The PDK used here is IHP SG13G2 with a modified .lib file: the timing, capacitance and power values were changed, while the .lef, .gds and wire RC files are unchanged. All results below are for the modified .lib, and differ from what the original PDK gives.

<file path="config.mk">
export PLATFORM = ihp-sg13g2
export DESIGN_NAME = mem_arbiter_flat
export DESIGN_NICKNAME = d
export VERILOG_FILES = /design/src/rtl/mem_arbiter_if.sv /design/src/rtl/mem_arbiter.sv /design/src/flat_wrapper.sv
export SDC_FILE = /design/constraint.sdc
export NUM_CORES = 1
export LEC_CHECK = 0
export BUFFER_PORTS_ARGS = -buffer_cell sg13g2_buf_2
export CORE_MARGIN = 22
export CORE_UTILIZATION = 30
export CTS_BUF_LIST = sg13g2_buf_16
export DETAILED_ROUTE_END_ITERATION = 8
export GPL_ROUTABILITY_DRIVEN = 0
export HOLD_SLACK_MARGIN = 0.08
export LIB_FILES = /design/modified/sg13g2_stdcell_typ_1p20V_25C.lib
export PLACE_DENSITY = 0.59
export REMOVE_ABC_BUFFERS = 1
export SYNTH_ARGS = -nofsm -noshare
export SYNTH_HDL_FRONTEND = slang
export SYNTH_SLANG_ARGS = --single-unit
export TNS_END_PERCENT = 1
</file>
<file path="constraint.sdc">
create_clock -name clock -period 1.8 [get_ports clock]
set_clock_uncertainty 0.1 [all_clocks]
set_input_delay 0.18 -clock clock [delete_from_list [all_inputs] [get_ports clock]]
set_output_delay 0.18 -clock clock [all_outputs]
set_load 0.01 [all_outputs]
</file>
<file path="src/rtl/mem_arbiter_if.sv">
// ---------------------------------------------------------------------------
// mem_arbiter_if
//   Bundles the fetch port, the load/store data port and the single-ported
//   memory bus that mem_arbiter sits between.
//
//   slave  : the arbiter's view. It receives requests and memory responses,
//            and drives completions and the memory access.
//   master : the environment's view. This is the fetch unit, the LSU and the
//            memory, modelled as one side.
//
//   Fetch  : if_req, if_addr -> if_rdata, if_valid
//   Data   : d_req, d_rw, d_store_sel, d_addr, d_wdata -> d_rdata, d_valid, d_err
//   Memory : mem_en, mem_we, mem_be, mem_addr, mem_wdata <- mem_rdata, mem_ready
//   Status : busy
// ---------------------------------------------------------------------------
interface mem_arbiter_if;
  logic        if_req;
  logic [31:0] if_addr;
  logic [31:0] if_rdata;
  logic        if_valid;

  logic        d_req;
  logic        d_rw;
  logic [1:0]  d_store_sel;
  logic [31:0] d_addr;
  logic [31:0] d_wdata;
  logic [31:0] d_rdata;
  logic        d_valid;
  logic        d_err;

  logic        mem_en;
  logic        mem_we;
  logic [3:0]  mem_be;
  logic [31:0] mem_addr;
  logic [31:0] mem_wdata;
  logic [31:0] mem_rdata;
  logic        mem_ready;

  logic        busy;

  modport slave (
    input  if_req, if_addr, d_req, d_rw, d_store_sel, d_addr, d_wdata,
           mem_rdata, mem_ready,
    output if_rdata, if_valid, d_rdata, d_valid, d_err,
           mem_en, mem_we, mem_be, mem_addr, mem_wdata, busy
  );

  modport master (
    output if_req, if_addr, d_req, d_rw, d_store_sel, d_addr, d_wdata,
           mem_rdata, mem_ready,
    input  if_rdata, if_valid, d_rdata, d_valid, d_err,
           mem_en, mem_we, mem_be, mem_addr, mem_wdata, busy
  );
endinterface

</file>
<file path="src/rtl/mem_arbiter.sv">
// ---------------------------------------------------------------------------
// mem_arbiter
//   Shares one single-ported memory between instruction fetch and load/store.
//   Data requests win arbitration. Fetch is guaranteed a grant after
//   STARVE_MAX consecutive data grants made while it was waiting. The arbiter
//   runs one access at a time over a mem_en/mem_ready handshake, builds byte
//   enables and lane-replicated store data, and rejects misaligned data
//   accesses without touching memory.
//
//   Ports:
//     clock    rising-edge system clock
//     reset_n  asynchronous active-low reset; abandons any access in flight
//     bus      mem_arbiter_if.slave (fetch, data and memory sides plus busy)
//
//   Encodings:
//     d_rw         0 = read, 1 = write
//     d_store_sel  00 = byte, 01 = half, 10 = word
// ---------------------------------------------------------------------------
module mem_arbiter #(
  parameter int unsigned STARVE_MAX = 4
) (
  input  logic         clock,
  input  logic         reset_n,
  mem_arbiter_if.slave bus
);

  localparam logic       MEM_READ  = 1'b0;
  localparam logic       MEM_WRITE = 1'b1;
  localparam logic [1:0] STORE_B   = 2'b00;
  localparam logic [1:0] STORE_H   = 2'b01;
  localparam logic [1:0] STORE_W   = 2'b10;

  localparam int            CW   = (STARVE_MAX < 1) ? 1 : $clog2(STARVE_MAX + 1);
  localparam logic [CW-1:0] DMAX = CW'(STARVE_MAX);

  typedef enum logic [1:0] {IDLE, IF_WAIT, D_WAIT, DONE} state_t;
  typedef enum logic       {PORT_IF, PORT_D}              port_t;

  state_t        state, next_state;
  port_t         port;       // port granted for the access in flight
  logic          err_q;      // granted data access was misaligned
  logic [CW-1:0] dcount;     // data grants in a row while fetch was waiting

  logic          grant_d, grant_if, d_misaligned;
  logic [1:0]    lane;
  logic [3:0]    d_be;
  logic [31:0]   d_wdata_rep;

  // ---------------------------------------------------------------------------
  // Request decode
  // ---------------------------------------------------------------------------
  assign lane = bus.d_addr[1:0];

  assign d_misaligned = ((bus.d_store_sel == STORE_W) && (lane != 2'b00)) ||
                        ((bus.d_store_sel == STORE_H) && lane[0]);

  // Data has priority until fetch has been passed over STARVE_MAX times.
  assign grant_d  = bus.d_req && (!bus.if_req || (dcount != DMAX));
  assign grant_if = bus.if_req && !grant_d;

  // NOTE: every signal written in an always_comb gets a default first, so no
  // path through the case leaves it unassigned and no latch is inferred.
  always_comb begin
    d_be        = 4'b1111;
    d_wdata_rep = bus.d_wdata;
    unique case (bus.d_store_sel)
      STORE_H: begin
        d_be        = 4'b0011 << {lane[1], 1'b0};
        d_wdata_rep = {2{bus.d_wdata[15:0]}};
      end
      STORE_B: begin
        d_be        = 4'b0001 << lane;
        d_wdata_rep = {4{bus.d_wdata[7:0]}};
      end
      default: ;
    endcase
    if (bus.d_rw == MEM_READ) d_be = 4'b1111;
  end

  // ---------------------------------------------------------------------------
  // FSM: state register
  // ---------------------------------------------------------------------------
  // NOTE: sequential state uses non-blocking assignments, so every flop
  // samples pre-edge values no matter how the always blocks are ordered.
  always_ff @(posedge clock or negedge reset_n) begin
    if (!reset_n) state <= IDLE;
    else          state <= next_state;
  end

  // ---------------------------------------------------------------------------
  // FSM: next state
  // ---------------------------------------------------------------------------
  always_comb begin
    next_state = state;
    unique case (state)
      IDLE: begin
        if (grant_d)       next_state = d_misaligned ? DONE : D_WAIT;
        else if (grant_if) next_state = IF_WAIT;
      end
      IF_WAIT, D_WAIT: if (bus.mem_ready) next_state = DONE;
      DONE:            next_state = IDLE;
      default:         next_state = IDLE;
    endcase
  end

  // ---------------------------------------------------------------------------
  // FSM: outputs
  // ---------------------------------------------------------------------------
  always_comb begin
    bus.busy     = (state != IDLE);
    bus.if_valid = (state == DONE) && (port == PORT_IF);
    bus.d_valid  = (state == DONE) && (port == PORT_D);
    bus.d_err    = (state == DONE) && (port == PORT_D) && err_q;
  end

  // ---------------------------------------------------------------------------
  // Grant bookkeeping and registered memory interface
  // ---------------------------------------------------------------------------
  // NOTE: the read-data holding registers are reset along with the control
  // state. They are plain flops rather than a RAM, so the reset is cheap, and
  // both completion ports read 0 until their first access.
  always_ff @(posedge clock or negedge reset_n) begin
    if (!reset_n) begin
      port          <= PORT_IF;
      err_q         <= 1'b0;
      dcount        <= '0;
      bus.mem_en    <= 1'b0;
      bus.mem_we    <= 1'b0;
      bus.mem_be    <= 4'b0000;
      bus.mem_addr  <= 32'h0;
      bus.mem_wdata <= 32'h0;
      bus.if_rdata  <= 32'h0;
      bus.d_rdata   <= 32'h0;
    end else begin
      unique case (state)
        IDLE: begin
          if (grant_d) begin
            port  <= PORT_D;
            err_q <= d_misaligned;
            // Count only grants that made a waiting fetch wait longer.
            if (bus.if_req) dcount <= (dcount == DMAX) ? DMAX : dcount + 1'b1;
            else            dcount <= '0;
            if (!d_misaligned) begin
              bus.mem_en    <= 1'b1;
              bus.mem_we    <= (bus.d_rw == MEM_WRITE);
              bus.mem_be    <= d_be;
              bus.mem_addr  <= bus.d_addr & 32'hFFFF_FFFC;
              bus.mem_wdata <= (bus.d_rw == MEM_WRITE) ? d_wdata_rep : 32'h0;
            end
          end else if (grant_if) begin
            port          <= PORT_IF;
            err_q         <= 1'b0;
            dcount        <= '0;
            bus.mem_en    <= 1'b1;
            bus.mem_we    <= 1'b0;
            bus.mem_be    <= 4'b1111;
            bus.mem_addr  <= bus.if_addr & 32'hFFFF_FFFC;
            bus.mem_wdata <= 32'h0;
          end
        end
        IF_WAIT: begin
          if (bus.mem_ready) begin
            bus.mem_en   <= 1'b0;
            bus.if_rdata <= bus.mem_rdata;
          end
        end
        D_WAIT: begin
          if (bus.mem_ready) begin
            bus.mem_en <= 1'b0;
            // A store leaves the last loaded word in place.
            if (!bus.mem_we) bus.d_rdata <= bus.mem_rdata;
          end
        end
        default: ;
      endcase
    end
  end

endmodule

</file>
<file path="src/flat_wrapper.sv">
// flat-port wrapper written by rule: the top's interface ports become plain ports
module mem_arbiter_flat 
#(
  parameter int unsigned STARVE_MAX = 4
)
  (clock, reset_n, bus_if_req, bus_if_addr, bus_d_req, bus_d_rw, bus_d_store_sel, bus_d_addr, bus_d_wdata, bus_mem_rdata, bus_mem_ready, bus_if_rdata, bus_if_valid, bus_d_rdata, bus_d_valid, bus_d_err, bus_mem_en, bus_mem_we, bus_mem_be, bus_mem_addr, bus_mem_wdata, bus_busy);
  mem_arbiter_if bus_i ();
  input  logic clock;
  input  logic reset_n;
  input wire logic [$bits(bus_i.if_req)-1:0] bus_if_req;
  input wire logic [$bits(bus_i.if_addr)-1:0] bus_if_addr;
  input wire logic [$bits(bus_i.d_req)-1:0] bus_d_req;
  input wire logic [$bits(bus_i.d_rw)-1:0] bus_d_rw;
  input wire logic [$bits(bus_i.d_store_sel)-1:0] bus_d_store_sel;
  input wire logic [$bits(bus_i.d_addr)-1:0] bus_d_addr;
  input wire logic [$bits(bus_i.d_wdata)-1:0] bus_d_wdata;
  input wire logic [$bits(bus_i.mem_rdata)-1:0] bus_mem_rdata;
  input wire logic [$bits(bus_i.mem_ready)-1:0] bus_mem_ready;
  output wire logic [$bits(bus_i.if_rdata)-1:0] bus_if_rdata;
  output wire logic [$bits(bus_i.if_valid)-1:0] bus_if_valid;
  output wire logic [$bits(bus_i.d_rdata)-1:0] bus_d_rdata;
  output wire logic [$bits(bus_i.d_valid)-1:0] bus_d_valid;
  output wire logic [$bits(bus_i.d_err)-1:0] bus_d_err;
  output wire logic [$bits(bus_i.mem_en)-1:0] bus_mem_en;
  output wire logic [$bits(bus_i.mem_we)-1:0] bus_mem_we;
  output wire logic [$bits(bus_i.mem_be)-1:0] bus_mem_be;
  output wire logic [$bits(bus_i.mem_addr)-1:0] bus_mem_addr;
  output wire logic [$bits(bus_i.mem_wdata)-1:0] bus_mem_wdata;
  output wire logic [$bits(bus_i.busy)-1:0] bus_busy;
  assign bus_i.if_req = bus_if_req;
  assign bus_i.if_addr = bus_if_addr;
  assign bus_i.d_req = bus_d_req;
  assign bus_i.d_rw = bus_d_rw;
  assign bus_i.d_store_sel = bus_d_store_sel;
  assign bus_i.d_addr = bus_d_addr;
  assign bus_i.d_wdata = bus_d_wdata;
  assign bus_i.mem_rdata = bus_mem_rdata;
  assign bus_i.mem_ready = bus_mem_ready;
  assign bus_if_rdata = bus_i.if_rdata;
  assign bus_if_valid = bus_i.if_valid;
  assign bus_d_rdata = bus_i.d_rdata;
  assign bus_d_valid = bus_i.d_valid;
  assign bus_d_err = bus_i.d_err;
  assign bus_mem_en = bus_i.mem_en;
  assign bus_mem_we = bus_i.mem_we;
  assign bus_mem_be = bus_i.mem_be;
  assign bus_mem_addr = bus_i.mem_addr;
  assign bus_mem_wdata = bus_i.mem_wdata;
  assign bus_busy = bus_i.busy;
  mem_arbiter #(.STARVE_MAX(STARVE_MAX)) u_core (.clock(clock), .reset_n(reset_n), .bus(bus_i));
endmodule
</file>
<file path="ihp-sg13g2_excerpts/config.mk">
# Some lines of ihp-sg13g2/config.mk
# A value set with ?= is a default, which the design's own settings replace.
export DONT_USE_CELLS += \
sg13g2_lgcp_1 \
sg13g2_sighold \
sg13g2_slgcp_1 \
sg13g2_dfrbp_2
export MIN_ROUTING_LAYER    ?= Metal2
export MAX_ROUTING_LAYER    ?= Metal5
</file>
<file path="ihp-sg13g2_excerpts/tech.lef">
# Some lines of ihp-sg13g2/lef/sg13g2_tech.lef
LAYER Metal1
  TYPE ROUTING ;
  DIRECTION HORIZONTAL ;
  PITCH 0.42 ;
  WIDTH 0.16 ;
END Metal1
LAYER Metal2
  TYPE ROUTING ;
  DIRECTION VERTICAL ;
  PITCH 0.48 ;
  WIDTH 0.20 ;
END Metal2
LAYER Metal3
  TYPE ROUTING ;
  DIRECTION HORIZONTAL ;
  PITCH 0.42 ;
  WIDTH 0.20 ;
END Metal3
LAYER Metal4
  TYPE ROUTING ;
  DIRECTION VERTICAL ;
  PITCH 0.48 ;
  WIDTH 0.20 ;
END Metal4
LAYER Metal5
  TYPE ROUTING ;
  DIRECTION HORIZONTAL ;
  PITCH 0.42 ;
  WIDTH 0.20 ;
END Metal5
# Some lines of ihp-sg13g2/lef/sg13g2_stdcell.lef
SITE CoreSite
  CLASS CORE ;
  SIZE 0.48 BY 3.78 ;
END CoreSite
</file>
<file path="ihp-sg13g2_excerpts/setRC.tcl">
# Some lines of ihp-sg13g2/setRC.tcl
# Resistance in kohm and capacitance in pF, per um of wire. Final timing uses extracted values instead.
set_layer_rc -layer Metal2 -resistance 2.53519E-03 -capacitance 1.69121E-04
set_layer_rc -layer Metal3 -resistance 1.54329E-03 -capacitance 1.82832E-04
set_layer_rc -layer Metal4 -resistance 6.31424E-04 -capacitance 1.66454E-04
set_layer_rc -layer Metal5 -resistance 6.84051E-04 -capacitance 8.57431E-05
set_wire_rc -signal -resistance 2.07259E-03 -capacitance 1.73072E-04
set_wire_rc -clock -resistance 2.48603E-03 -capacitance 1.44812E-04
</file>
<file path="ihp-sg13g2_excerpts/modified/cells.lib">
/* modified .lib (not the original values) */
/* Excerpt of the modified library that the flow read. Cells: for some kinds of gate, the type with
   the most instances after synthesis of the first run. Some cells of the worst setup path after
   synthesis of the first run are included. Some of that path's arcs have their delay table, with
   only the index points near the path's slews and loads. Of an arc's conditions, only those that
   set its delay on the path are kept. Further tables are examples, with their first few index
   points only. Other cells, attributes and tables are omitted. */
/* /design/modified/sg13g2_stdcell_typ_1p20V_25C.lib (modified) */
library (sg13g2_stdcell_typ_1p20V_25C) {
  delay_model : table_lookup;
  capacitive_load_unit (1,pf);
  leakage_power_unit : "1pW";
  time_unit : "1ns";
  voltage_unit : "1V";
  nom_voltage : 1.2;
  power_lut_template (POWER_7x7ds1) {
    variable_1 : input_transition_time;
    variable_2 : total_output_net_capacitance;
  }
  lu_table_template (TIMING_DELAY_7x7ds1) {
    variable_1 : input_net_transition;
    variable_2 : total_output_net_capacitance;
  }
  power_lut_template (passive_POWER_7x1ds1) {
    variable_1 : input_transition_time;
  }
  cell (sg13g2_a21oi_1) {
    area : 9.072;
    cell_leakage_power : 96.1607;
    pin (Y) {
      direction : "output";
      function : "!((A1*A2)+B1)";
    }
    pin (A1) {
      direction : "input";
      capacitance : 0.00271253;
    }
    pin (A2) {
      direction : "input";
      capacitance : 0.00274454;
    }
    pin (B1) {
      direction : "input";
      capacitance : 0.00259046;
    }
  }
  cell (sg13g2_a21oi_2) {
    area : 14.5152;
    pin (Y) {
      direction : "output";
      function : "!((A1*A2)+B1)";
      timing () {
        related_pin : "A1";
        timing_sense : negative_unate;
        timing_type : combinational;
        cell_rise (TIMING_DELAY_7x7ds1) {
          index_1 ("0.0186, 0.0966");
          index_2 ("0.001, 0.0468");
          values ( \
            "0.0503733, 0.210654", \
            "0.0794115, 0.248854" \
          );
        }
      }
    }
    pin (A1) {
      direction : "input";
      capacitance : 0.00523174;
    }
    pin (A2) {
      direction : "input";
      capacitance : 0.00547225;
    }
    pin (B1) {
      direction : "input";
      capacitance : 0.0050761;
    }
  }
  cell (sg13g2_buf_1) {
    area : 7.2576;
    cell_leakage_power : 138.999;
    pin (X) {
      direction : "output";
      function : "A";
    }
    pin (A) {
      direction : "input";
      capacitance : 0.00276134;
    }
  }
  cell (sg13g2_buf_4) {
    area : 14.5152;
    pin (X) {
      direction : "output";
      function : "A";
      timing () {
        related_pin : "A";
        timing_sense : positive_unate;
        timing_type : combinational;
        cell_rise (TIMING_DELAY_7x7ds1) {
          index_1 ("0.0186, 0.0966, 0.174");
          index_2 ("0.001, 0.0936, 0.156");
          values ( \
            "0.0736972, 0.152331, 0.198114", \
            "0.117064, 0.196928, 0.242473", \
            "0.147752, 0.230187, 0.275556" \
          );
        }
      }
    }
    pin (A) {
      direction : "input";
      capacitance : 0.00451662;
    }
  }
  cell (sg13g2_dfrbpq_1) {
    area : 48.9888;
    cell_leakage_power : 832.141;
    pin (Q) {
      direction : "output";
      function : "IQ";
      timing () {
        related_pin : "CLK";
        timing_sense : non_unate;
        timing_type : rising_edge;
        cell_rise (TIMING_DELAY_7x7ds1) {
          index_1 ("0.0186, 0.0966");
          index_2 ("0.001, 0.0234");
          values ( \
            "0.289177, 0.409879", \
            "0.358684, 0.480449" \
          );
        }
      }
    }
    pin (CLK) {
      direction : "input";
      capacitance : 0.0026035;
      internal_power () {
        rise_power (passive_POWER_7x1ds1) {
          index_1 ("0.0186, 0.0966, 0.174");
          values ( \
            "0.012041, 0.0116199, 0.0116487" \
          );
        }
      }
    }
    pin (D) {
      direction : "input";
      capacitance : 0.00133444;
    }
    pin (RESET_B) {
      direction : "input";
      capacitance : 0.00478146;
    }
    ff (IQ,IQN) {
      clear : "RESET_B'";
      clocked_on : "CLK";
      next_state : "D";
    }
  }
  cell (sg13g2_inv_1) {
    area : 5.4432;
    cell_leakage_power : 86.3144;
    pin (Y) {
      direction : "output";
      function : "!(A)";
      timing () {
        related_pin : "A";
        timing_sense : negative_unate;
        timing_type : combinational;
        cell_rise (TIMING_DELAY_7x7ds1) {
          index_1 ("0.0186, 0.0966");
          index_2 ("0.001, 0.0234, 0.039");
          values ( \
            "0.0255002, 0.105272, 0.15889", \
            "0.0493934, 0.15795, 0.213704" \
          );
        }
      }
    }
    pin (A) {
      direction : "input";
      capacitance : 0.00295347;
    }
  }
  cell (sg13g2_mux2_1) {
    area : 18.144;
    cell_leakage_power : 234.022;
    pin (X) {
      direction : "output";
      function : "(!S*A0)+(S*A1)";
      timing () {
        related_pin : "S";
        timing_sense : negative_unate;
        timing_type : combinational;
        when : "(A0 * !A1)";
        cell_fall (TIMING_DELAY_7x7ds1) {
          index_1 ("0.0186, 0.0966");
          index_2 ("0.001, 0.0234");
          values ( \
            "0.212069, 0.313167", \
            "0.263148, 0.364135" \
          );
        }
      }
      internal_power () {
        related_pin : "S";
        rise_power (POWER_7x7ds1) {
          index_1 ("0.0186, 0.0966, 0.174");
          index_2 ("0.001, 0.0234, 0.039");
          values ( \
            "0.00698911, 0.00728217, 0.00730335", \
            "0.00691878, 0.00719698, 0.00724195", \
            "0.00689476, 0.00711844, 0.00716587" \
          );
        }
      }
    }
    pin (A0) {
      direction : "input";
      capacitance : 0.0030308;
    }
    pin (A1) {
      direction : "input";
      capacitance : 0.00314422;
    }
    pin (S) {
      direction : "input";
      capacitance : 0.00550484;
    }
  }
  cell (sg13g2_nand4_1) {
    area : 10.8864;
    cell_leakage_power : 133.695;
    pin (Y) {
      direction : "output";
      function : "!(A*B*C*D)";
      timing () {
        related_pin : "A";
        timing_sense : negative_unate;
        timing_type : combinational;
        cell_rise (TIMING_DELAY_7x7ds1) {
          index_1 ("0.0186, 0.0966, 0.174");
          index_2 ("0.001, 0.0234");
          values ( \
            "0.0302524, 0.100735", \
            "0.0583031, 0.148738", \
            "0.0722295, 0.187017" \
          );
        }
      }
      internal_power () {
        related_pin : "D";
        rise_power (POWER_7x7ds1) {
          index_1 ("0.0186, 0.0966, 0.174");
          index_2 ("0.001, 0.0234, 0.039");
          values ( \
            "0.0019251, 0.00189418, 0.00189198", \
            "0.00175833, 0.00182556, 0.0017835", \
            "0.001777, 0.00177965, 0.00180053" \
          );
        }
      }
    }
    pin (A) {
      direction : "input";
      capacitance : 0.00281361;
    }
    pin (B) {
      direction : "input";
      capacitance : 0.00295013;
    }
    pin (C) {
      direction : "input";
      capacitance : 0.00296849;
    }
    pin (D) {
      direction : "input";
      capacitance : 0.00293935;
    }
  }
  cell (sg13g2_nor2_1) {
    area : 7.2576;
    cell_leakage_power : 70.485;
    pin (Y) {
      direction : "output";
      function : "!(A+B)";
    }
    pin (A) {
      direction : "input";
      capacitance : 0.00297987;
    }
    pin (B) {
      direction : "input";
      capacitance : 0.00286068;
    }
  }
  cell (sg13g2_nor2b_2) {
    area : 12.7008;
    pin (Y) {
      direction : "output";
      function : "!(A+!B_N)";
      timing () {
        related_pin : "A";
        timing_sense : negative_unate;
        timing_type : combinational;
        cell_fall (TIMING_DELAY_7x7ds1) {
          index_1 ("0.0186, 0.0966, 0.174, 0.3294");
          index_2 ("0.001, 0.0468, 0.078");
          values ( \
            "0.0234611, 0.0891679, 0.13138", \
            "0.0459757, 0.143222, 0.188868", \
            "0.0578229, 0.183871, 0.237215", \
            "0.0723879, 0.244821, 0.31288" \
          );
        }
      }
    }
    pin (A) {
      direction : "input";
      capacitance : 0.00555822;
    }
    pin (B_N) {
      direction : "input";
      capacitance : 0.00262686;
    }
  }
  cell (sg13g2_o21ai_1) {
    area : 9.072;
    cell_leakage_power : 148.169;
    pin (Y) {
      direction : "output";
      function : "!((A1+A2)*B1)";
      timing () {
        related_pin : "A1";
        timing_sense : negative_unate;
        timing_type : combinational;
        cell_rise (TIMING_DELAY_7x7ds1) {
          index_1 ("0.0186, 0.0966, 0.174");
          index_2 ("0.001, 0.0234, 0.039");
          values ( \
            "0.0935781, 0.313078, 0.463378", \
            "0.133488, 0.358445, 0.509141", \
            "0.159438, 0.397271, 0.548519" \
          );
        }
      }
    }
    pin (A1) {
      direction : "input";
      capacitance : 0.00269724;
    }
    pin (A2) {
      direction : "input";
      capacitance : 0.00267248;
    }
    pin (B1) {
      direction : "input";
      capacitance : 0.0025677;
    }
  }
  cell (sg13g2_or2_1) {
    area : 9.072;
    cell_leakage_power : 204.513;
    pin (X) {
      direction : "output";
      function : "(A+B)";
      timing () {
        related_pin : "A";
        timing_sense : positive_unate;
        timing_type : combinational;
        cell_rise (TIMING_DELAY_7x7ds1) {
          index_1 ("0.0186, 0.0966, 0.174");
          index_2 ("0.001, 0.0234");
          values ( \
            "0.0930051, 0.201863", \
            "0.154325, 0.264046", \
            "0.19387, 0.305026" \
          );
        }
      }
    }
    pin (A) {
      direction : "input";
      capacitance : 0.00286375;
    }
    pin (B) {
      direction : "input";
      capacitance : 0.00266466;
    }
  }
  cell (sg13g2_tielo) {
    area : 7.2576;
    cell_leakage_power : 52.0632;
    pin (L_LO) {
      direction : "output";
      function : "0";
    }
  }
}
</file>
Results with the modified .lib:
Yosys cells after proc, flatten, opt, wreduce, memory -nomap -nowiden --
Index checks and enable logic that the tools add are counted.
Storage, ports and cells: bits in registers 141
Cells by class: add/subtract/negate cells 1, equality and inequality tests 11, shifts and indexed selects 2, muxes and demuxes 32, bitwise logic cells 2, reductions and logical operators 24
Operators with widths (number):
- 32-bit 2-to-1 mux | 7
- 32-bit one-hot mux with 2 select lines | 1
- 4-bit 2-to-1 mux | 4
- 3-bit 2-to-1 mux | 4
- 1-bit 2-to-1 mux | 10
- 4-bit one-hot mux with 2 select lines | 1
- 2-bit nonzero test | 4
- 1-bit logical AND | 7
- 2-bit == test (second input constant) | 3
- 2-bit 2-to-1 mux | 3
- 3-bit != test (second input constant) | 2
- 2-bit one-hot mux with 3 select lines | 1
- 2-bit AND reduction | 3
- 3-bit AND reduction | 2
- 2-bit by 1-bit == test with 1-bit output (second input constant) | 2
- 2-bit zero test | 2
- 4-bit AND reduction | 1
- 1-bit by 2-bit << shifter with 4-bit output (first input constant) | 1
- 2-bit by 2-bit << shifter with 4-bit output (first input constant) | 1
- 3-bit by 1-bit adder with 3-bit output (second input constant) | 1
- 3-bit == test (second input constant) | 1
- 3-bit by 1-bit != test with 1-bit output (second input constant) | 1
- 1-bit zero test | 2
- 1-bit logical OR | 2
- 5 further kinds | 6

Longest topological paths before layout --
Gate-level depths: netlist of the first run.
depth after elaboration 8, depth in mapped cells 7

Worst setup path before layout of the first run --
No wires, ideal clock.
path type reg-to-reg, start register u_core.dcount[1], end register, netlist name u_core.bus.mem_addr[10], setup time 0.237 ns, arrival time 1.286 ns, data required time 1.463 ns, slack 0.177 ns, stages on the path, launching flop included 7, path buffers 2, clock period less this slack 1.623 ns, cell sequence dfrbpq_1 > nor2b_2 > a21oi_2 > buf_4 > buf_4 > mux2_1 > mux2_1
On the way: cells in the longest elaborated chain, start to end 7, elaborated cells on any way between the ends 9, classes of those cells eq/ne: 2; mux: 1; reduce/logical: 6
Ends and longest elaborated chain:
- start, declared | RTL line mem_arbiter.sv:42 | logic [CW-1:0] dcount;
- start signal, assigned | RTL line mem_arbiter.sv:141 | if (bus.if_req) dcount <= (dcount == DMAX) ? DMAX : dcount + 1'b1;
- 3-bit != test * | RTL line mem_arbiter.sv:58 | assign grant_d = bus.d_req && (!bus.if_req || (dcount != DMAX));
- 1-bit logical OR * | RTL line mem_arbiter.sv:58
- 1-bit logical AND * | RTL line mem_arbiter.sv:58
- 1-bit zero test | RTL line mem_arbiter.sv:59 | assign grant_if = bus.if_req && !grant_d;
- 1-bit logical AND | RTL line mem_arbiter.sv:59
- 2-bit nonzero test (no source line)
- 3-bit AND reduction (no source line)
Mark *: on every way between the ends. The rest lies on a longest branch, timed or not. A chain may end at the register's enable or synchronous reset.

Worst setup path after layout of the first run --
start register u_core.dcount[2], end register, netlist name u_core.bus.mem_addr[26]
On the way: cells in the longest elaborated chain, start to end 7, elaborated cells on any way between the ends 9, classes of those cells eq/ne: 2; mux: 1; reduce/logical: 6
Ends and longest elaborated chain (RTL line):
- 3-bit != test * | mem_arbiter.sv:58
- 1-bit logical OR * | mem_arbiter.sv:58
- 1-bit logical AND * | mem_arbiter.sv:58
- 1-bit zero test | mem_arbiter.sv:59
- 1-bit logical AND | mem_arbiter.sv:59
- 2-bit nonzero test (no source line)
- 3-bit AND reduction (no source line)
Marked as above.

The excerpt's cells in the synthesized netlist of the first run --
Instances and area:
- mux2_1 | number 156, total area 2830.5 um2
- dfrbpq_1 | number 139, total area 6809.4 um2
- inv_1 | number 45, total area 244.9 um2
- o21ai_1 | number 37, total area 335.7 um2
- nand4_1 | number 32, total area 348.4 um2
- buf_1 | number 18, total area 130.6 um2
- a21oi_1 | number 8, total area 72.6 um2
- nor2_1 | number 7, total area 50.8 um2
- buf_4 | number 6, total area 87.1 um2
- or2_1 | number 2, total area 18.1 um2
- a21oi_2 | number 1, total area 14.5 um2
- nor2b_2 | number 1, total area 12.7 um2
- tielo | number 1, total area 7.3 um2
- types not in the excerpt (13) | number 50, total area 562.3 um2
- total | number 503, total area 11524.9 um2

Slew, load and delay along the worst setup path after synthesis of the first run --
No wires, ideal clock.
Start of the path: path type reg-to-reg, clock arrival at the launching flip-flop 0.0000 ns
Arcs:
- dfrbpq_1 | timing arc CLK->Q, edges rise->rise, slew at the input 0.0000 ns, fanout 6, output load 0.0202 pF, arc delay 0.3760 ns
- nor2b_2 | timing arc A->Y, edges rise->fall, slew at the input 0.1683 ns, fanout 4, output load 0.0134 pF, arc delay 0.0906 ns
- a21oi_2 | timing arc A1->Y, edges fall->rise, slew at the input 0.0643 ns, fanout 2, output load 0.0075 pF, arc delay 0.0909 ns
- buf_4 | timing arc A->X, edges rise->rise, slew at the input 0.0710 ns, fanout 10, output load 0.0530 pF, arc delay 0.1475 ns
- buf_4 | timing arc A->X, edges rise->rise, slew at the input 0.0725 ns, fanout 10, output load 0.0556 pF, arc delay 0.1505 ns
- mux2_1 | timing arc S->X, edges rise->fall, slew at the input 0.0750 ns, fanout 1, output load 0.0031 pF, arc delay 0.2584 ns
- mux2_1 | timing arc A1->X, edges fall->fall, slew at the input 0.0536 ns, fanout 1, output load 0.0013 pF, arc delay 0.1719 ns
At the end point: arrival time 1.2858 ns, data required time 1.4628 ns, slack 0.1770 ns

Results with the modified .lib:
==> results of run 1 <==
[through the flow]
stage / setup TNS [ns] / setup WS, ns / hold slack [ns]
6_report: 0 / 0.09191 / 0.09695
5_1_grt: 0 / 0.003767 / 0.1019
4_1_cts: 0 / 0.003537 / 0.08834
3_5_place_dp: 0 / 0.01400 / 0.2778
3_3_place_gp: 0 / 0.04006 / 0.2988
2_1_floorplan: -218.00 / -2.666 / 0.1888
[worst reg2reg max path, stage delays in order, from the launching register on]
cell,delay (ns)
sg13g2_dfrbpq_2,0.34
sg13g2_nor2b_2,0.13
sg13g2_a21oi_2,0.17
sg13g2_buf_8,0.14
sg13g2_buf_1,0.12
sg13g2_mux2_1,0.28
sg13g2_mux2_1,0.19
[worst max-delay path by stage]
stage / cells after the start / start / endpoint
floorplan: 4 / u_core.dcount[2]$_DFFE_PN0P_ / u_core.bus.mem_addr[10]$_DFFE_PN0P_
global placement: 6 / u_core.dcount[2]$_DFFE_PN0P_ / u_core.bus.mem_addr[3]$_DFFE_PN0P_
detailed placement: 6 / u_core.dcount[2]$_DFFE_PN0P_ / u_core.bus.mem_addr[27]$_DFFE_PN0P_
CTS: 6 / u_core.state[0]$_DFFE_PN0P_ / u_core.bus.mem_addr[18]$_DFFE_PN0P_
global route: 6 / u_core.dcount[2]$_DFFE_PN0P_ / u_core.bus.mem_addr[18]$_DFFE_PN0P_
finish: 6 / u_core.dcount[2]$_DFFE_PN0P_ / u_core.bus.mem_addr[26]$_DFFE_PN0P_
[flip-flops by register name (all words and copies together), names as in the netlist]
signal                count
u_core.bus.d_rdata       32
u_core.bus.if_rdata      32
u_core.bus.mem_addr      30
u_core.bus.mem_be         4
u_core.bus.mem_en         1
u_core.bus.mem_wdata     32
u_core.bus.mem_we         1
u_core.dcount             3
u_core.err_q              1
u_core.port               1
u_core.state              2
[power groups by stage]
| stage | Clock (mW) | Sequential [mW] | Combinational [mW] |
|---|---|---|---|
| floorplan | 0 | 7.47 | 1.44 |
| global placement | 0 | 7.26 | 3.29 |
| detailed placement | 0 | 7.27 | 3.29 |
| CTS | 4.69 | 7.26 | 3.36 |
| global route | 4.85 | 7.39 | 3.65 |
| finish | 4.62 | 7.26 | 3.32 |
[final cells by class]
cell class | count | share of cell area
clock buffers | 49 | 0.1273
clock inverters | 11 | 0.003430
inverters | 45 | 0.01413
multi-input cells | 279 | 0.2328
flip-flops and latches | 139 | 0.3903
tie cells | 2 | 0.0008314
repair buffers | 408 | 0.2312
[cells in the mapped netlist]
cell type	instances
sg13g2_nand4_1	32
sg13g2_a221oi_1	2
sg13g2_nand3b_1	4
sg13g2_nor2_1	7
sg13g2_nand2b_1	3
sg13g2_nor2b_1	3
sg13g2_buf_4	6
sg13g2_o21ai_1	37
sg13g2_inv_1	45
sg13g2_mux2_1	156
sg13g2_a22oi_1	5
sg13g2_buf_2	11
sg13g2_dfrbpq_1	139
sg13g2_nor2b_2	1
sg13g2_nor3_1	2
sg13g2_nand3_1	2
sg13g2_nor4_1	2
sg13g2_or2_1	2
sg13g2_tielo	1
sg13g2_a21oi_1	8
sg13g2_a21oi_2	1
sg13g2_nand2_1	6
sg13g2_buf_8	4
sg13g2_nand2b_2	1
sg13g2_buf_1	18
sg13g2_a21o_1	5
[timing repair]
| action | in CTS | in global routing |
|---|---|---|
| gates resized for setup | 2 | 12 |
| endpoints found under the hold margin | 75 | 0 |
| hold buffers | 43 | 0 |
| pin swaps | 0 | 2 |
| setup buffers | 0 | 3 |
| setup endpoints to repair | 5 | 61 |
[per-layer routing]
metal,global-route usage,vias to the layer above
Metal3,0.1163,47
Metal5,0,-
Metal2,0.1673,2350
Metal1,-,2743
Metal4,0.0007578,0
[logic make-up (layout without fill, tap and decap cells)]
kind of cell,after synthesis,in the layout,synth area share
buffers and inverters,84,513,0.05699
other,1,2,0.0006297
AND/OR/NAND/NOR,65,65,0.05652
flip-flops,139,139,0.5908
AO/OA/AOI/OAI,58,58,0.04942
multiplexers,156,156,0.2456
[cell usage in the layout (no fill, tap or decap), types with 4 or more instances in the layout]
cell                    n
sg13g2_buf_2          288
sg13g2_mux2_1         156
sg13g2_dfrbpq_1       137
sg13g2_buf_1           62
sg13g2_inv_1           55
sg13g2_buf_16          49
sg13g2_dlygate4sd3_1   43
sg13g2_o21ai_1         37
sg13g2_nand4_1         32
sg13g2_buf_4            9
sg13g2_a21oi_1          7
sg13g2_nand2_1          6
sg13g2_buf_8            6
sg13g2_nor2_1           5
sg13g2_a21o_1           5
sg13g2_a22oi_1          5
sg13g2_nand3b_1         4
==> impl_metrics.xml, run 1 <==
<?xml version="1.0" encoding="UTF-8"?>
<metrics>
  <group name="status">
    <metric name="outcome" unit="">finished, violations left</metric>
    <metric name="violations" unit="">max-fanout violations</metric>
  </group>
  <group name="clock_tree">
    <metric name="h-tree-depth" unit="">5</metric>
    <metric name="worstSkewPairLatency" unit="ns">0.32</metric>
    <metric name="cts_made_buffers" unit="">49</metric>
    <metric name="tritoncts_clock_tree" unit="">done</metric>
    <metric name="cts-root-buf" unit="">sg13g2_buf_16</metric>
    <metric name="clock_sinks" unit="">139</metric>
    <metric name="worst_setup_hold_path_clk_slew" unit="ns">0.02</metric>
    <metric name="cts-root-to-sink-buffers" unit="">3</metric>
  </group>
  <group name="routing">
    <metric name="wl_metal3" unit="um">14100</metric>
    <metric name="vias" unit="">5140</metric>
    <metric name="route.antenna.remaining_nets" unit="">0</metric>
    <metric name="top_layer" unit="">Metal4</metric>
    <metric name="starting_drt_drc_count" unit="">212</metric>
    <metric name="wirelength_metal2" unit="um">15800</metric>
    <metric name="metal4_wire_length" unit="um">511</metric>
    <metric name="totalWireLength" unit="um">30410</metric>
    <metric name="wl_per_cell" unit="um">32.59</metric>
    <metric name="dr_drc_count" unit="">0</metric>
    <metric name="route.detailed.vias_per_inst" unit="">5.509</metric>
    <metric name="dr.pass1.iters" unit="">4</metric>
  </group>
  <group name="grt">
    <metric name="grt_first_pass_wirelength" unit="um">44760</metric>
    <metric name="globalRouteTotalUtil" unit="">0.06976</metric>
    <metric name="antenna_found_initial" unit="">0</metric>
    <metric name="first_global_vias" unit="">5806</metric>
    <metric name="globalRoute.totalOverflow" unit="">0</metric>
    <metric name="grt_start_max_net_pins" unit="">17</metric>
  </group>
  <group name="setup_path">
    <metric name="critical_path_peak_fanout" unit="">8</metric>
    <metric name="wp_data_required" unit="ns">1.78</metric>
    <metric name="slowest_stage_cell_cp" unit="">sg13g2_dfrbpq_2</metric>
    <metric name="critical_path.n_buffers_inverters" unit="">2</metric>
    <metric name="worst_path_arrival_time" unit="ns">1.69</metric>
    <metric name="path_cells" unit="">nor2b_2, a21oi_2, buf_8, buf_1, mux2_1, mux2_1</metric>
    <metric name="cpLargestDelayFamily" unit="">multiplexers</metric>
    <metric name="crit_path_start_kind" unit="">register</metric>
    <metric name="crit_top_cell" unit="">sg13g2_mux2_1</metric>
    <metric name="worst_setup_path_end_kind" unit="">register</metric>
    <metric name="crit_type" unit="">reg -&gt; reg</metric>
    <metric name="r2r.worst_path.cells" unit="">6</metric>
    <metric name="crit-reg2reg-capture" unit="">u_core.bus.mem_addr[26]$_DFFE_PN0P_</metric>
    <metric name="rrSetupSlack" unit="ns">0.09</metric>
    <metric name="cpPeakStageDelay" unit="ns">0.34</metric>
    <metric name="source_of_the_worst_register_to_register_timing_path" unit="">u_core.dcount[2]$_DFFE_PN0P_</metric>
  </group>
  <group name="sta">
    <metric name="timing_hold_violations_final" unit="">0</metric>
    <metric name="maxSlewViolCount" unit="">0</metric>
    <metric name="timing.slew.headroom" unit="">0.9005</metric>
    <metric name="worst_margin_slew" unit="ns">0.2495</metric>
    <metric name="min_period" unit="ns">1.708</metric>
    <metric name="fanout_violations" unit="">1</metric>
    <metric name="setup_repair_after_global_routing_missed_its_margin" unit="">yes</metric>
    <metric name="finalSetupViolations" unit="">0</metric>
    <metric name="max_clock_freq" unit="GHz">0.5855</metric>
    <metric name="finalCritPeriodShare" unit="">0.9489</metric>
  </group>
  <group name="pwr">
    <metric name="power_frac_seq" unit="">0.477</metric>
    <metric name="power_report.internal_total" unit="mW">11.50</metric>
    <metric name="power.clock.fraction" unit="">0.304</metric>
    <metric name="power-per-cell-area" unit="nW/um^2">871.1</metric>
    <metric name="switching_part_of_the_total_power" unit="">0.2434</metric>
    <metric name="combinational_share_of_power" unit="">0.219</metric>
    <metric name="p_leak" unit="nW">1405</metric>
    <metric name="worst_ir_drop_vdd" unit="mV">11.03</metric>
    <metric name="total_switching_power" unit="mW">3.702</metric>
    <metric name="report.power.total" unit="mW">15.21</metric>
  </group>
  <group name="synthesis">
    <metric name="post_synth_instance_area" unit="sq um">11530</metric>
    <metric name="synth_area_leader_cell" unit="">sg13g2_dfrbpq_1</metric>
    <metric name="yosysSeqAreaShare" unit="">0.5908</metric>
    <metric name="ys_top_cells_by_area" unit="">sg13g2_dfrbpq_1 59%, sg13g2_mux2_1 25%, sg13g2_nand4_1 3.0%</metric>
    <metric name="synth.lib_cells_used.distinct" unit="">26</metric>
    <metric name="netlist_instances" unit="">503</metric>
    <metric name="ys_seq_elements" unit="">139</metric>
    <metric name="postSynthAreaPerCell" unit="sq um">22.91</metric>
    <metric name="yosysWarningCount" unit="">1</metric>
    <metric name="netlist.area_leader.share" unit="">0.5908</metric>
  </group>
  <group name="place">
    <metric name="place.detailed.instances" unit="">827</metric>
    <metric name="placedInstanceArea" unit="sq um">14380</metric>
    <metric name="hpwl" unit="um">24210</metric>
    <metric name="io_port_bufs" unit="">269</metric>
  </group>
  <group name="worst_hold_path">
    <metric name="hold_path_end" unit="">u_core.bus.mem_be[3]$_DFFE_PN0P_</metric>
    <metric name="worst_hold_path.num_cells" unit="">3</metric>
    <metric name="holdCritStartpoint" unit="">bus_d_addr[1]</metric>
    <metric name="min-delay-path-class" unit="">in -&gt; reg</metric>
  </group>
  <group name="floorplanning">
    <metric name="dieWidth" unit="um">240</metric>
    <metric name="taps" unit="">0</metric>
    <metric name="die_area" unit="sq um">57600</metric>
    <metric name="floorplan.initialDensity" unit="">0.3053</metric>
    <metric name="coreArea" unit="sq um">37750</metric>
    <metric name="rows" unit="">51</metric>
    <metric name="die_h" unit="um">240</metric>
    <metric name="io-pin-count" unit="">274</metric>
  </group>
  <group name="finish">
    <metric name="syn_to_final_growth" unit="%">51.48</metric>
    <metric name="final-instance-count-excl-fill" unit="">933</metric>
    <metric name="fillCellCount" unit="">2128</metric>
    <metric name="final_net_count" unit="">1060</metric>
    <metric name="fin_util" unit="">0.4624</metric>
    <metric name="finalInstanceArea" unit="sq um">17460</metric>
    <metric name="layout-drive-gt1-share" unit="">0.3869</metric>
    <metric name="num_antenna_cells" unit="">0</metric>
    <metric name="multiInputGateArea" unit="sq um">4064</metric>
    <metric name="seq_area" unit="sq um">6813</metric>
  </group>
  <group name="run">
    <metric name="max-cap-violations" unit="">0</metric>
  </group>
</metrics>
No activity file was read; power rests on OpenSTA's default activity.
==> run 2, diff against run 1 <==
--- a/config.mk
+++ b/config.mk
@@ -15,3 +15,2 @@
 export LIB_FILES = /design/modified/sg13g2_stdcell_typ_1p20V_25C.lib
-export PLACE_DENSITY = 0.59
 export REMOVE_ABC_BUFFERS = 1
--- a/constraint.sdc
+++ b/constraint.sdc
@@ -4,2 +4,2 @@
 set_output_delay 0.18 -clock clock [all_outputs]
-set_load 0.01 [all_outputs]
+set_load 0.1 [all_outputs]
Results with the modified .lib:
==> run 2 against run 1 <==
Net effect: register-to-register slack hardly changed; non-clock buffer count is 1 lower; clock power hardly changed; highest routed layer unchanged; via count is 1.4% higher; core utilization is 0.18 points higher; final area is 0.39% higher; die area stayed put; power is 30% higher; first-iteration DRC count is 18% higher; the flow still finishes with violations (max-fanout violations); critical endpoint is now u_core.bus.mem_addr[15]$_DFFE_PN0P_; setup slack better by 0.0014 ns.
==> impl_metrics.xml, run 2 (synthesis results as in run 1) <==
<?xml version="1.0" encoding="UTF-8"?>
<metrics>
  <group name="status">
    <metric name="outcome" unit="">finished, violations left</metric>
    <metric name="violations" unit="">max-fanout violations</metric>
  </group>
  <group name="place">
    <metric name="io_port_bufs" unit="">269</metric>
    <metric name="place.detailed.instances" unit="">827</metric>
    <metric name="hpwl" unit="um">24600</metric>
    <metric name="placedInstanceArea" unit="sq um">14450</metric>
  </group>
  <group name="sta">
    <metric name="timing.slew.headroom" unit="">0.8933</metric>
    <metric name="setup_repair_after_global_routing_missed_its_margin" unit="">no</metric>
    <metric name="worst_margin_slew" unit="ns">0.2675</metric>
    <metric name="maxSlewViolCount" unit="">0</metric>
    <metric name="finalCritPeriodShare" unit="">0.9482</metric>
    <metric name="min_period" unit="ns">1.707</metric>
    <metric name="fanout_violations" unit="">1</metric>
    <metric name="max_clock_freq" unit="GHz">0.5859</metric>
    <metric name="finalSetupViolations" unit="">0</metric>
    <metric name="timing_hold_violations_final" unit="">0</metric>
  </group>
  <group name="finish">
    <metric name="finalInstanceArea" unit="sq um">17530</metric>
    <metric name="top_regs" unit="">u_core.bus.d_rdata: 32 flops, u_core.bus.if_rdata: 32 flops, u_core.bus.mem_wdata: 32 flops</metric>
    <metric name="most_used_cells_in_the_layout_excluding_fill_and_tap_cells" unit="">285 x sg13g2_buf_2, 156 x sg13g2_mux2_1, 138 x sg13g2_dfrbpq_1</metric>
    <metric name="fillCellCount" unit="">2132</metric>
    <metric name="num_antenna_cells" unit="">0</metric>
    <metric name="final_net_count" unit="">1059</metric>
    <metric name="final-instance-count-excl-fill" unit="">932</metric>
    <metric name="layout-drive-gt1-share" unit="">0.3873</metric>
    <metric name="most_common_library_cell_in_the_layout_ignoring_fill_and_taps" unit="">sg13g2_buf_2</metric>
    <metric name="syn_to_final_growth" unit="%">52.08</metric>
  </group>
  <group name="setup_path">
    <metric name="worst_path_arrival_time" unit="ns">1.69</metric>
    <metric name="worst_setup_path_startpoint" unit="">u_core.dcount[2]$_DFFE_PN0P_</metric>
    <metric name="worst_setup_path_end_kind" unit="">register</metric>
    <metric name="source_of_the_worst_register_to_register_timing_path" unit="">u_core.dcount[2]$_DFFE_PN0P_</metric>
    <metric name="wp_data_required" unit="ns">1.78</metric>
    <metric name="crit_path_start_kind" unit="">register</metric>
    <metric name="critical_path_peak_fanout" unit="">8</metric>
    <metric name="crit_type" unit="">reg -&gt; reg</metric>
  </group>
  <group name="worst_hold_path">
    <metric name="holdCritStartpoint" unit="">bus_d_addr[1]</metric>
    <metric name="min-delay-path-class" unit="">in -&gt; reg</metric>
  </group>
  <group name="floorplanning">
    <metric name="coreArea" unit="sq um">37750</metric>
    <metric name="dieWidth" unit="um">240</metric>
    <metric name="io-pin-count" unit="">274</metric>
    <metric name="rows" unit="">51</metric>
    <metric name="die_area" unit="sq um">57600</metric>
    <metric name="taps" unit="">0</metric>
    <metric name="die_h" unit="um">240</metric>
    <metric name="floorplan.initialDensity" unit="">0.3053</metric>
  </group>
  <group name="clock_tree">
    <metric name="cts_made_buffers" unit="">49</metric>
    <metric name="worstSkewPairLatency" unit="ns">0.32</metric>
    <metric name="tritoncts_clock_tree" unit="">done</metric>
    <metric name="h-tree-depth" unit="">5</metric>
    <metric name="cts-root-buf" unit="">sg13g2_buf_16</metric>
    <metric name="clock_sinks" unit="">139</metric>
    <metric name="cts-root-to-sink-buffers" unit="">3</metric>
    <metric name="worst_setup_hold_path_clk_slew" unit="ns">0.02</metric>
  </group>
  <group name="routing">
    <metric name="dr.pass1.iters" unit="">4</metric>
    <metric name="dr_drc_count" unit="">0</metric>
    <metric name="route.detailed.vias_per_inst" unit="">5.592</metric>
    <metric name="route.antenna.remaining_nets" unit="">0</metric>
    <metric name="wl_per_cell" unit="um">33.26</metric>
    <metric name="starting_drt_drc_count" unit="">251</metric>
    <metric name="totalWireLength" unit="um">31000</metric>
    <metric name="vias" unit="">5212</metric>
  </group>
  <group name="pwr">
    <metric name="report.power.total" unit="mW">19.84</metric>
    <metric name="worst_ir_drop_vdd" unit="mV">11.18</metric>
    <metric name="power-per-cell-area" unit="nW/um^2">1132</metric>
    <metric name="p_leak" unit="nW">1406</metric>
  </group>
  <group name="grt">
    <metric name="grt_first_pass_wirelength" unit="um">45450</metric>
    <metric name="antenna_found_initial" unit="">0</metric>
    <metric name="globalRouteTotalUtil" unit="">0.07116</metric>
    <metric name="first_global_vias" unit="">5745</metric>
    <metric name="grt_start_max_net_pins" unit="">17</metric>
    <metric name="globalRoute.totalOverflow" unit="">0</metric>
  </group>
  <group name="run">
    <metric name="max-cap-violations" unit="">0</metric>
  </group>
</metrics>
run 2: stage by stage:
step	utilization	hold slack, ns	setup WS, ns	setup TNS, ns
6_report	0.4642	0.1227	0.09331	0
5_1_grt	0.4642	0.1484	0.01442	0
4_1_cts	0.4626	0.1144	-0.005534	-0.005534
3_5_place_dp	0.3826	0.3052	-0.1695	-2.832
3_3_place_gp	0.3824	0.2902	0.03376	0
2_1_floorplan	-	0.1888	-2.666	-233.26
run 2: worst paths after layout:
kind / slack (ns) / to / depth (start not counted)
min: 0.12 / u_core.bus.mem_be[0]$_DFFE_PN0P_ / 4
min reg2reg: 0.42 / u_core.bus.mem_be[3]$_DFFE_PN0P_ / 2
min in group asynchronous: 0.16 / u_core.err_q$_DFFE_PN0P_ / 1
max in group asynchronous: 0.87 / u_core.bus.mem_wdata[9]$_DFFE_PN0P_ / 4
max: 0.09 / u_core.bus.mem_addr[15]$_DFFE_PN0P_ / 6
max reg2reg: 0.09 / u_core.bus.mem_addr[15]$_DFFE_PN0P_ / 6
run 2: routing by layer:
| layer | wire length (um) | global-route usage | vias up |
|---|---|---|---|
| Metal1 | - | - | 2730 |
| Metal2 | 16600 | 0.1757 | 2414 |
| Metal3 | 13830 | 0.1150 | 68 |
| Metal4 | 569 | 0.0004547 | 0 |
| Metal5 | 0 | 0 | - |
run 2: where the power goes:
part           internal, mW  switching (mW)  total, mW
Clock                  3.13            1.48       4.62
Combinational          1.68            6.24       7.92
Sequential             6.76           0.538       7.30
Total                  11.6            8.26       19.8
run 2: worst max-delay path, cell delays in order, from the launching register on:
cell             delay [ns]
sg13g2_dfrbpq_2        0.34
sg13g2_nor2b_2         0.12
sg13g2_a21oi_2         0.14
sg13g2_buf_8           0.15
sg13g2_buf_1           0.12
sg13g2_mux2_1          0.29
sg13g2_mux2_1          0.20
run 2: area by class of cell:
class                           instances  area [sq um]  area share
Clock buffer                           49          2223      0.1268
Clock inverter                         11         59.88    0.003416
Inverter                               45         244.9     0.01398
Multi-Input combinational cell        279          4073      0.2324
Sequential cell                       139          6811      0.3886
Tie cell                                2         14.52   0.0008282
Timing Repair Buffer                  407          4101      0.2340
run 2: repair_timing:
action,CTS,global route
pin swaps,0,1
hold buffers,44,0
endpoints found under the hold margin,78,0
setup buffers,0,2
resized for setup,5,12
setup endpoints to repair,23,55
==> run 3, diff against run 2 <==
==> constraint.sdc (replaced) <==
create_clock -name clock -period 1.8 [get_ports clock]
set_clock_uncertainty 0.1 [all_clocks]
set_input_delay 0.09 -clock clock [delete_from_list [all_inputs] [get_ports clock]]
set_output_delay 0.09 -clock clock [all_outputs]
set_load 0.1 [all_outputs]
Results with the modified .lib:
==> run 3 against run 2 <==
Net effect: die area is the same; wire length shrank 1.4%; the run still ends with max-fanout violations unresolved; non-clock buffer count grew 2; power is essentially flat; sequential share of layout area shrank 0.088 points; final area grew 0.23%; combinational power is essentially flat; register-to-register slack lost 0.03 ns.
==> impl_metrics.xml, run 3 (synthesis results as in run 1) <==
<?xml version="1.0" encoding="UTF-8"?>
<metrics>
  <group name="routing">
    <metric name="dr.pass1.iters" unit="">4</metric>
    <metric name="wl_metal3" unit="um">13530</metric>
    <metric name="wl_per_cell" unit="um">32.71</metric>
    <metric name="route.detailed.vias_per_inst" unit="">5.593</metric>
    <metric name="route.antenna.remaining_nets" unit="">0</metric>
    <metric name="vias" unit="">5224</metric>
    <metric name="top_layer" unit="">Metal4</metric>
    <metric name="starting_drt_drc_count" unit="">277</metric>
    <metric name="dr_drc_count" unit="">0</metric>
    <metric name="wirelength_metal2" unit="um">16450</metric>
    <metric name="metal4_wire_length" unit="um">572</metric>
    <metric name="totalWireLength" unit="um">30550</metric>
  </group>
  <group name="setup_path">
    <metric name="cpLargestDelayFamily" unit="">multiplexers</metric>
    <metric name="slowest_stage_cell_cp" unit="">sg13g2_dfrbpq_1</metric>
    <metric name="crit_type" unit="">reg -&gt; reg</metric>
    <metric name="worst_path_arrival_time" unit="ns">1.72</metric>
    <metric name="critical_path_peak_fanout" unit="">8</metric>
    <metric name="wp_data_required" unit="ns">1.78</metric>
    <metric name="path_cells" unit="">nor2b_2, a21oi_2, buf_4, buf_4, mux2_1, mux2_1</metric>
    <metric name="worst_setup_path_end_kind" unit="">register</metric>
    <metric name="critical_path.n_buffers_inverters" unit="">2</metric>
    <metric name="cpPeakStageDelay" unit="ns">0.31</metric>
    <metric name="crit_path_start_kind" unit="">register</metric>
  </group>
  <group name="sta">
    <metric name="fanout_violations" unit="">1</metric>
    <metric name="max_clock_freq" unit="GHz">0.5753</metric>
    <metric name="maxSlewViolCount" unit="">0</metric>
    <metric name="setup_repair_after_global_routing_missed_its_margin" unit="">yes</metric>
    <metric name="fin_hold_ws" unit="ns">0.1018</metric>
    <metric name="finalSetupViolations" unit="">0</metric>
    <metric name="timing_hold_violations_final" unit="">0</metric>
    <metric name="worst_margin_slew" unit="ns">0.2926</metric>
    <metric name="finalCritPeriodShare" unit="">0.9657</metric>
    <metric name="timing.slew.headroom" unit="">0.8833</metric>
    <metric name="min_period" unit="ns">1.738</metric>
  </group>
  <group name="clock_tree">
    <metric name="cts-root-to-sink-buffers" unit="">3</metric>
    <metric name="clock_sinks" unit="">139</metric>
    <metric name="worst_setup_hold_path_clk_slew" unit="ns">0.02</metric>
    <metric name="cts-root-buf" unit="">sg13g2_buf_16</metric>
    <metric name="worstSkewPairLatency" unit="ns">0.32</metric>
    <metric name="tritoncts_clock_tree" unit="">done</metric>
    <metric name="cts_made_buffers" unit="">49</metric>
    <metric name="h-tree-depth" unit="">5</metric>
  </group>
  <group name="grt">
    <metric name="grt_first_pass_wirelength" unit="um">44030</metric>
    <metric name="grt_start_max_net_pins" unit="">17</metric>
    <metric name="globalRouteTotalUtil" unit="">0.06921</metric>
    <metric name="antenna_found_initial" unit="">0</metric>
    <metric name="globalRoute.totalOverflow" unit="">0</metric>
    <metric name="first_global_vias" unit="">5673</metric>
  </group>
  <group name="pwr">
    <metric name="p_leak" unit="nW">1406</metric>
    <metric name="report.power.total" unit="mW">19.82</metric>
    <metric name="worst_ir_drop_vdd" unit="mV">19.72</metric>
    <metric name="power-per-cell-area" unit="nW/um^2">1128</metric>
  </group>
  <group name="floorplanning">
    <metric name="taps" unit="">0</metric>
    <metric name="die_area" unit="sq um">57600</metric>
    <metric name="die_h" unit="um">240</metric>
    <metric name="coreArea" unit="sq um">37750</metric>
    <metric name="floorplan.initialDensity" unit="">0.3053</metric>
    <metric name="io-pin-count" unit="">274</metric>
    <metric name="rows" unit="">51</metric>
    <metric name="dieWidth" unit="um">240</metric>
  </group>
  <group name="run">
    <metric name="max-cap-violations" unit="">0</metric>
  </group>
  <group name="place">
    <metric name="io_port_bufs" unit="">269</metric>
    <metric name="hpwl" unit="um">24160</metric>
  </group>
  <group name="finish">
    <metric name="layout-drive-gt1-share" unit="">0.3844</metric>
    <metric name="num_antenna_cells" unit="">0</metric>
    <metric name="final_net_count" unit="">1061</metric>
    <metric name="top_regs" unit="">u_core.bus.d_rdata: 32 flops, u_core.bus.if_rdata: 32 flops, u_core.bus.mem_wdata: 32 flops</metric>
    <metric name="most_used_cells_in_the_layout_excluding_fill_and_tap_cells" unit="">284 x sg13g2_buf_2, 156 x sg13g2_mux2_1, 138 x sg13g2_dfrbpq_1</metric>
    <metric name="syn_to_final_growth" unit="%">52.42</metric>
    <metric name="most_common_library_cell_in_the_layout_ignoring_fill_and_taps" unit="">sg13g2_buf_2</metric>
  </group>
  <group name="worst_hold_path">
    <metric name="min-delay-path-class" unit="">in -&gt; reg</metric>
  </group>
  <group name="status">
    <metric name="outcome" unit="">finished, violations left</metric>
    <metric name="violations" unit="">max-fanout violations</metric>
  </group>
</metrics>
run 3: cell count changes in the layout (fill, tap and decap cells not counted), sizes merged:
cell,before,now
dlygate4sd3,44,48
buf,412,410
run 3: power breakdown:
| part | total, mW | switching (mW) | internal (mW) |
|---|---|---|---|
| Clock | 4.62 | 1.48 | 3.13 |
| Combinational | 7.94 | 6.25 | 1.68 |
| Sequential | 7.27 | 0.513 | 6.76 |
| Total | 19.8 | 8.25 | 11.6 |
run 3: final timing paths:
path,start,to,slack [ns],cells after the start
max,u_core.dcount[2]$_DFFE_PN0P_,u_core.bus.mem_addr[21]$_DFFE_PN0P_,0.06,6
min,bus_d_wdata[21],u_core.bus.mem_wdata[21]$_DFFE_PN0P_,0.10,4
max reg2reg,u_core.dcount[2]$_DFFE_PN0P_,u_core.bus.mem_addr[21]$_DFFE_PN0P_,0.06,6
min reg2reg,u_core.err_q$_DFFE_PN0P_,u_core.err_q$_DFFE_PN0P_,0.40,2
max in group asynchronous,reset_n,u_core.bus.mem_addr[14]$_DFFE_PN0P_,0.95,4
min in group asynchronous,reset_n,u_core.bus.if_rdata[22]$_DFFE_PN0P_,0.22,2
run 3: what timing repair did:
action / in CTS / in global routing
pin swaps: 0 / 1
hold buffers: 48 / 0
resized for setup: 2 / 17
endpoints found under the hold margin: 86 / 0
setup buffers: 0 / 1
endpoints found under the setup margin: 15 / 71
run 3: cell type report:
class | instances | area [sq um]
Timing Repair Buffer | 409 | 4142
Sequential cell | 139 | 6811
Tie cell | 2 | 14.52
Clock inverter | 11 | 59.88
Clock buffer | 49 | 2223
Inverter | 45 | 246.8
Multi-Input combinational cell | 279 | 4070
Fill cell | 2112 | 20190
run 3: worst min-delay path: stages:
cell,delay (ns)
sg13g2_buf_2,0.06
sg13g2_mux2_1,0.17
sg13g2_nand4_1,0.06
sg13g2_o21ai_1,0.06
run 3: metrics by stage:
step / instance area [sq um] / instances / util / setup TNS, ns / worst slack, ns
after floorplan: 11120 / 465 / - / -233.19 / -2.666
after global routing: 17570 / 934 / 0.4653 / -0.02047 / -0.008384
after detailed placement: 14420 / 825 / 0.3818 / -0.07594 / -0.01744
after CTS: 17490 / 933 / 0.4633 / 0 / 0.03694
final: 17570 / 934 / 0.4653 / 0 / 0.06173
after global placement: 14420 / 825 / 0.3818 / 0 / 0.05185
run 3: per-layer routing:
layer,global-route usage,vias to the layer above
Metal5,0,-
Metal4,0.001819,0
Metal3,0.1102,62
Metal2,0.1716,2434
Metal1,-,2728
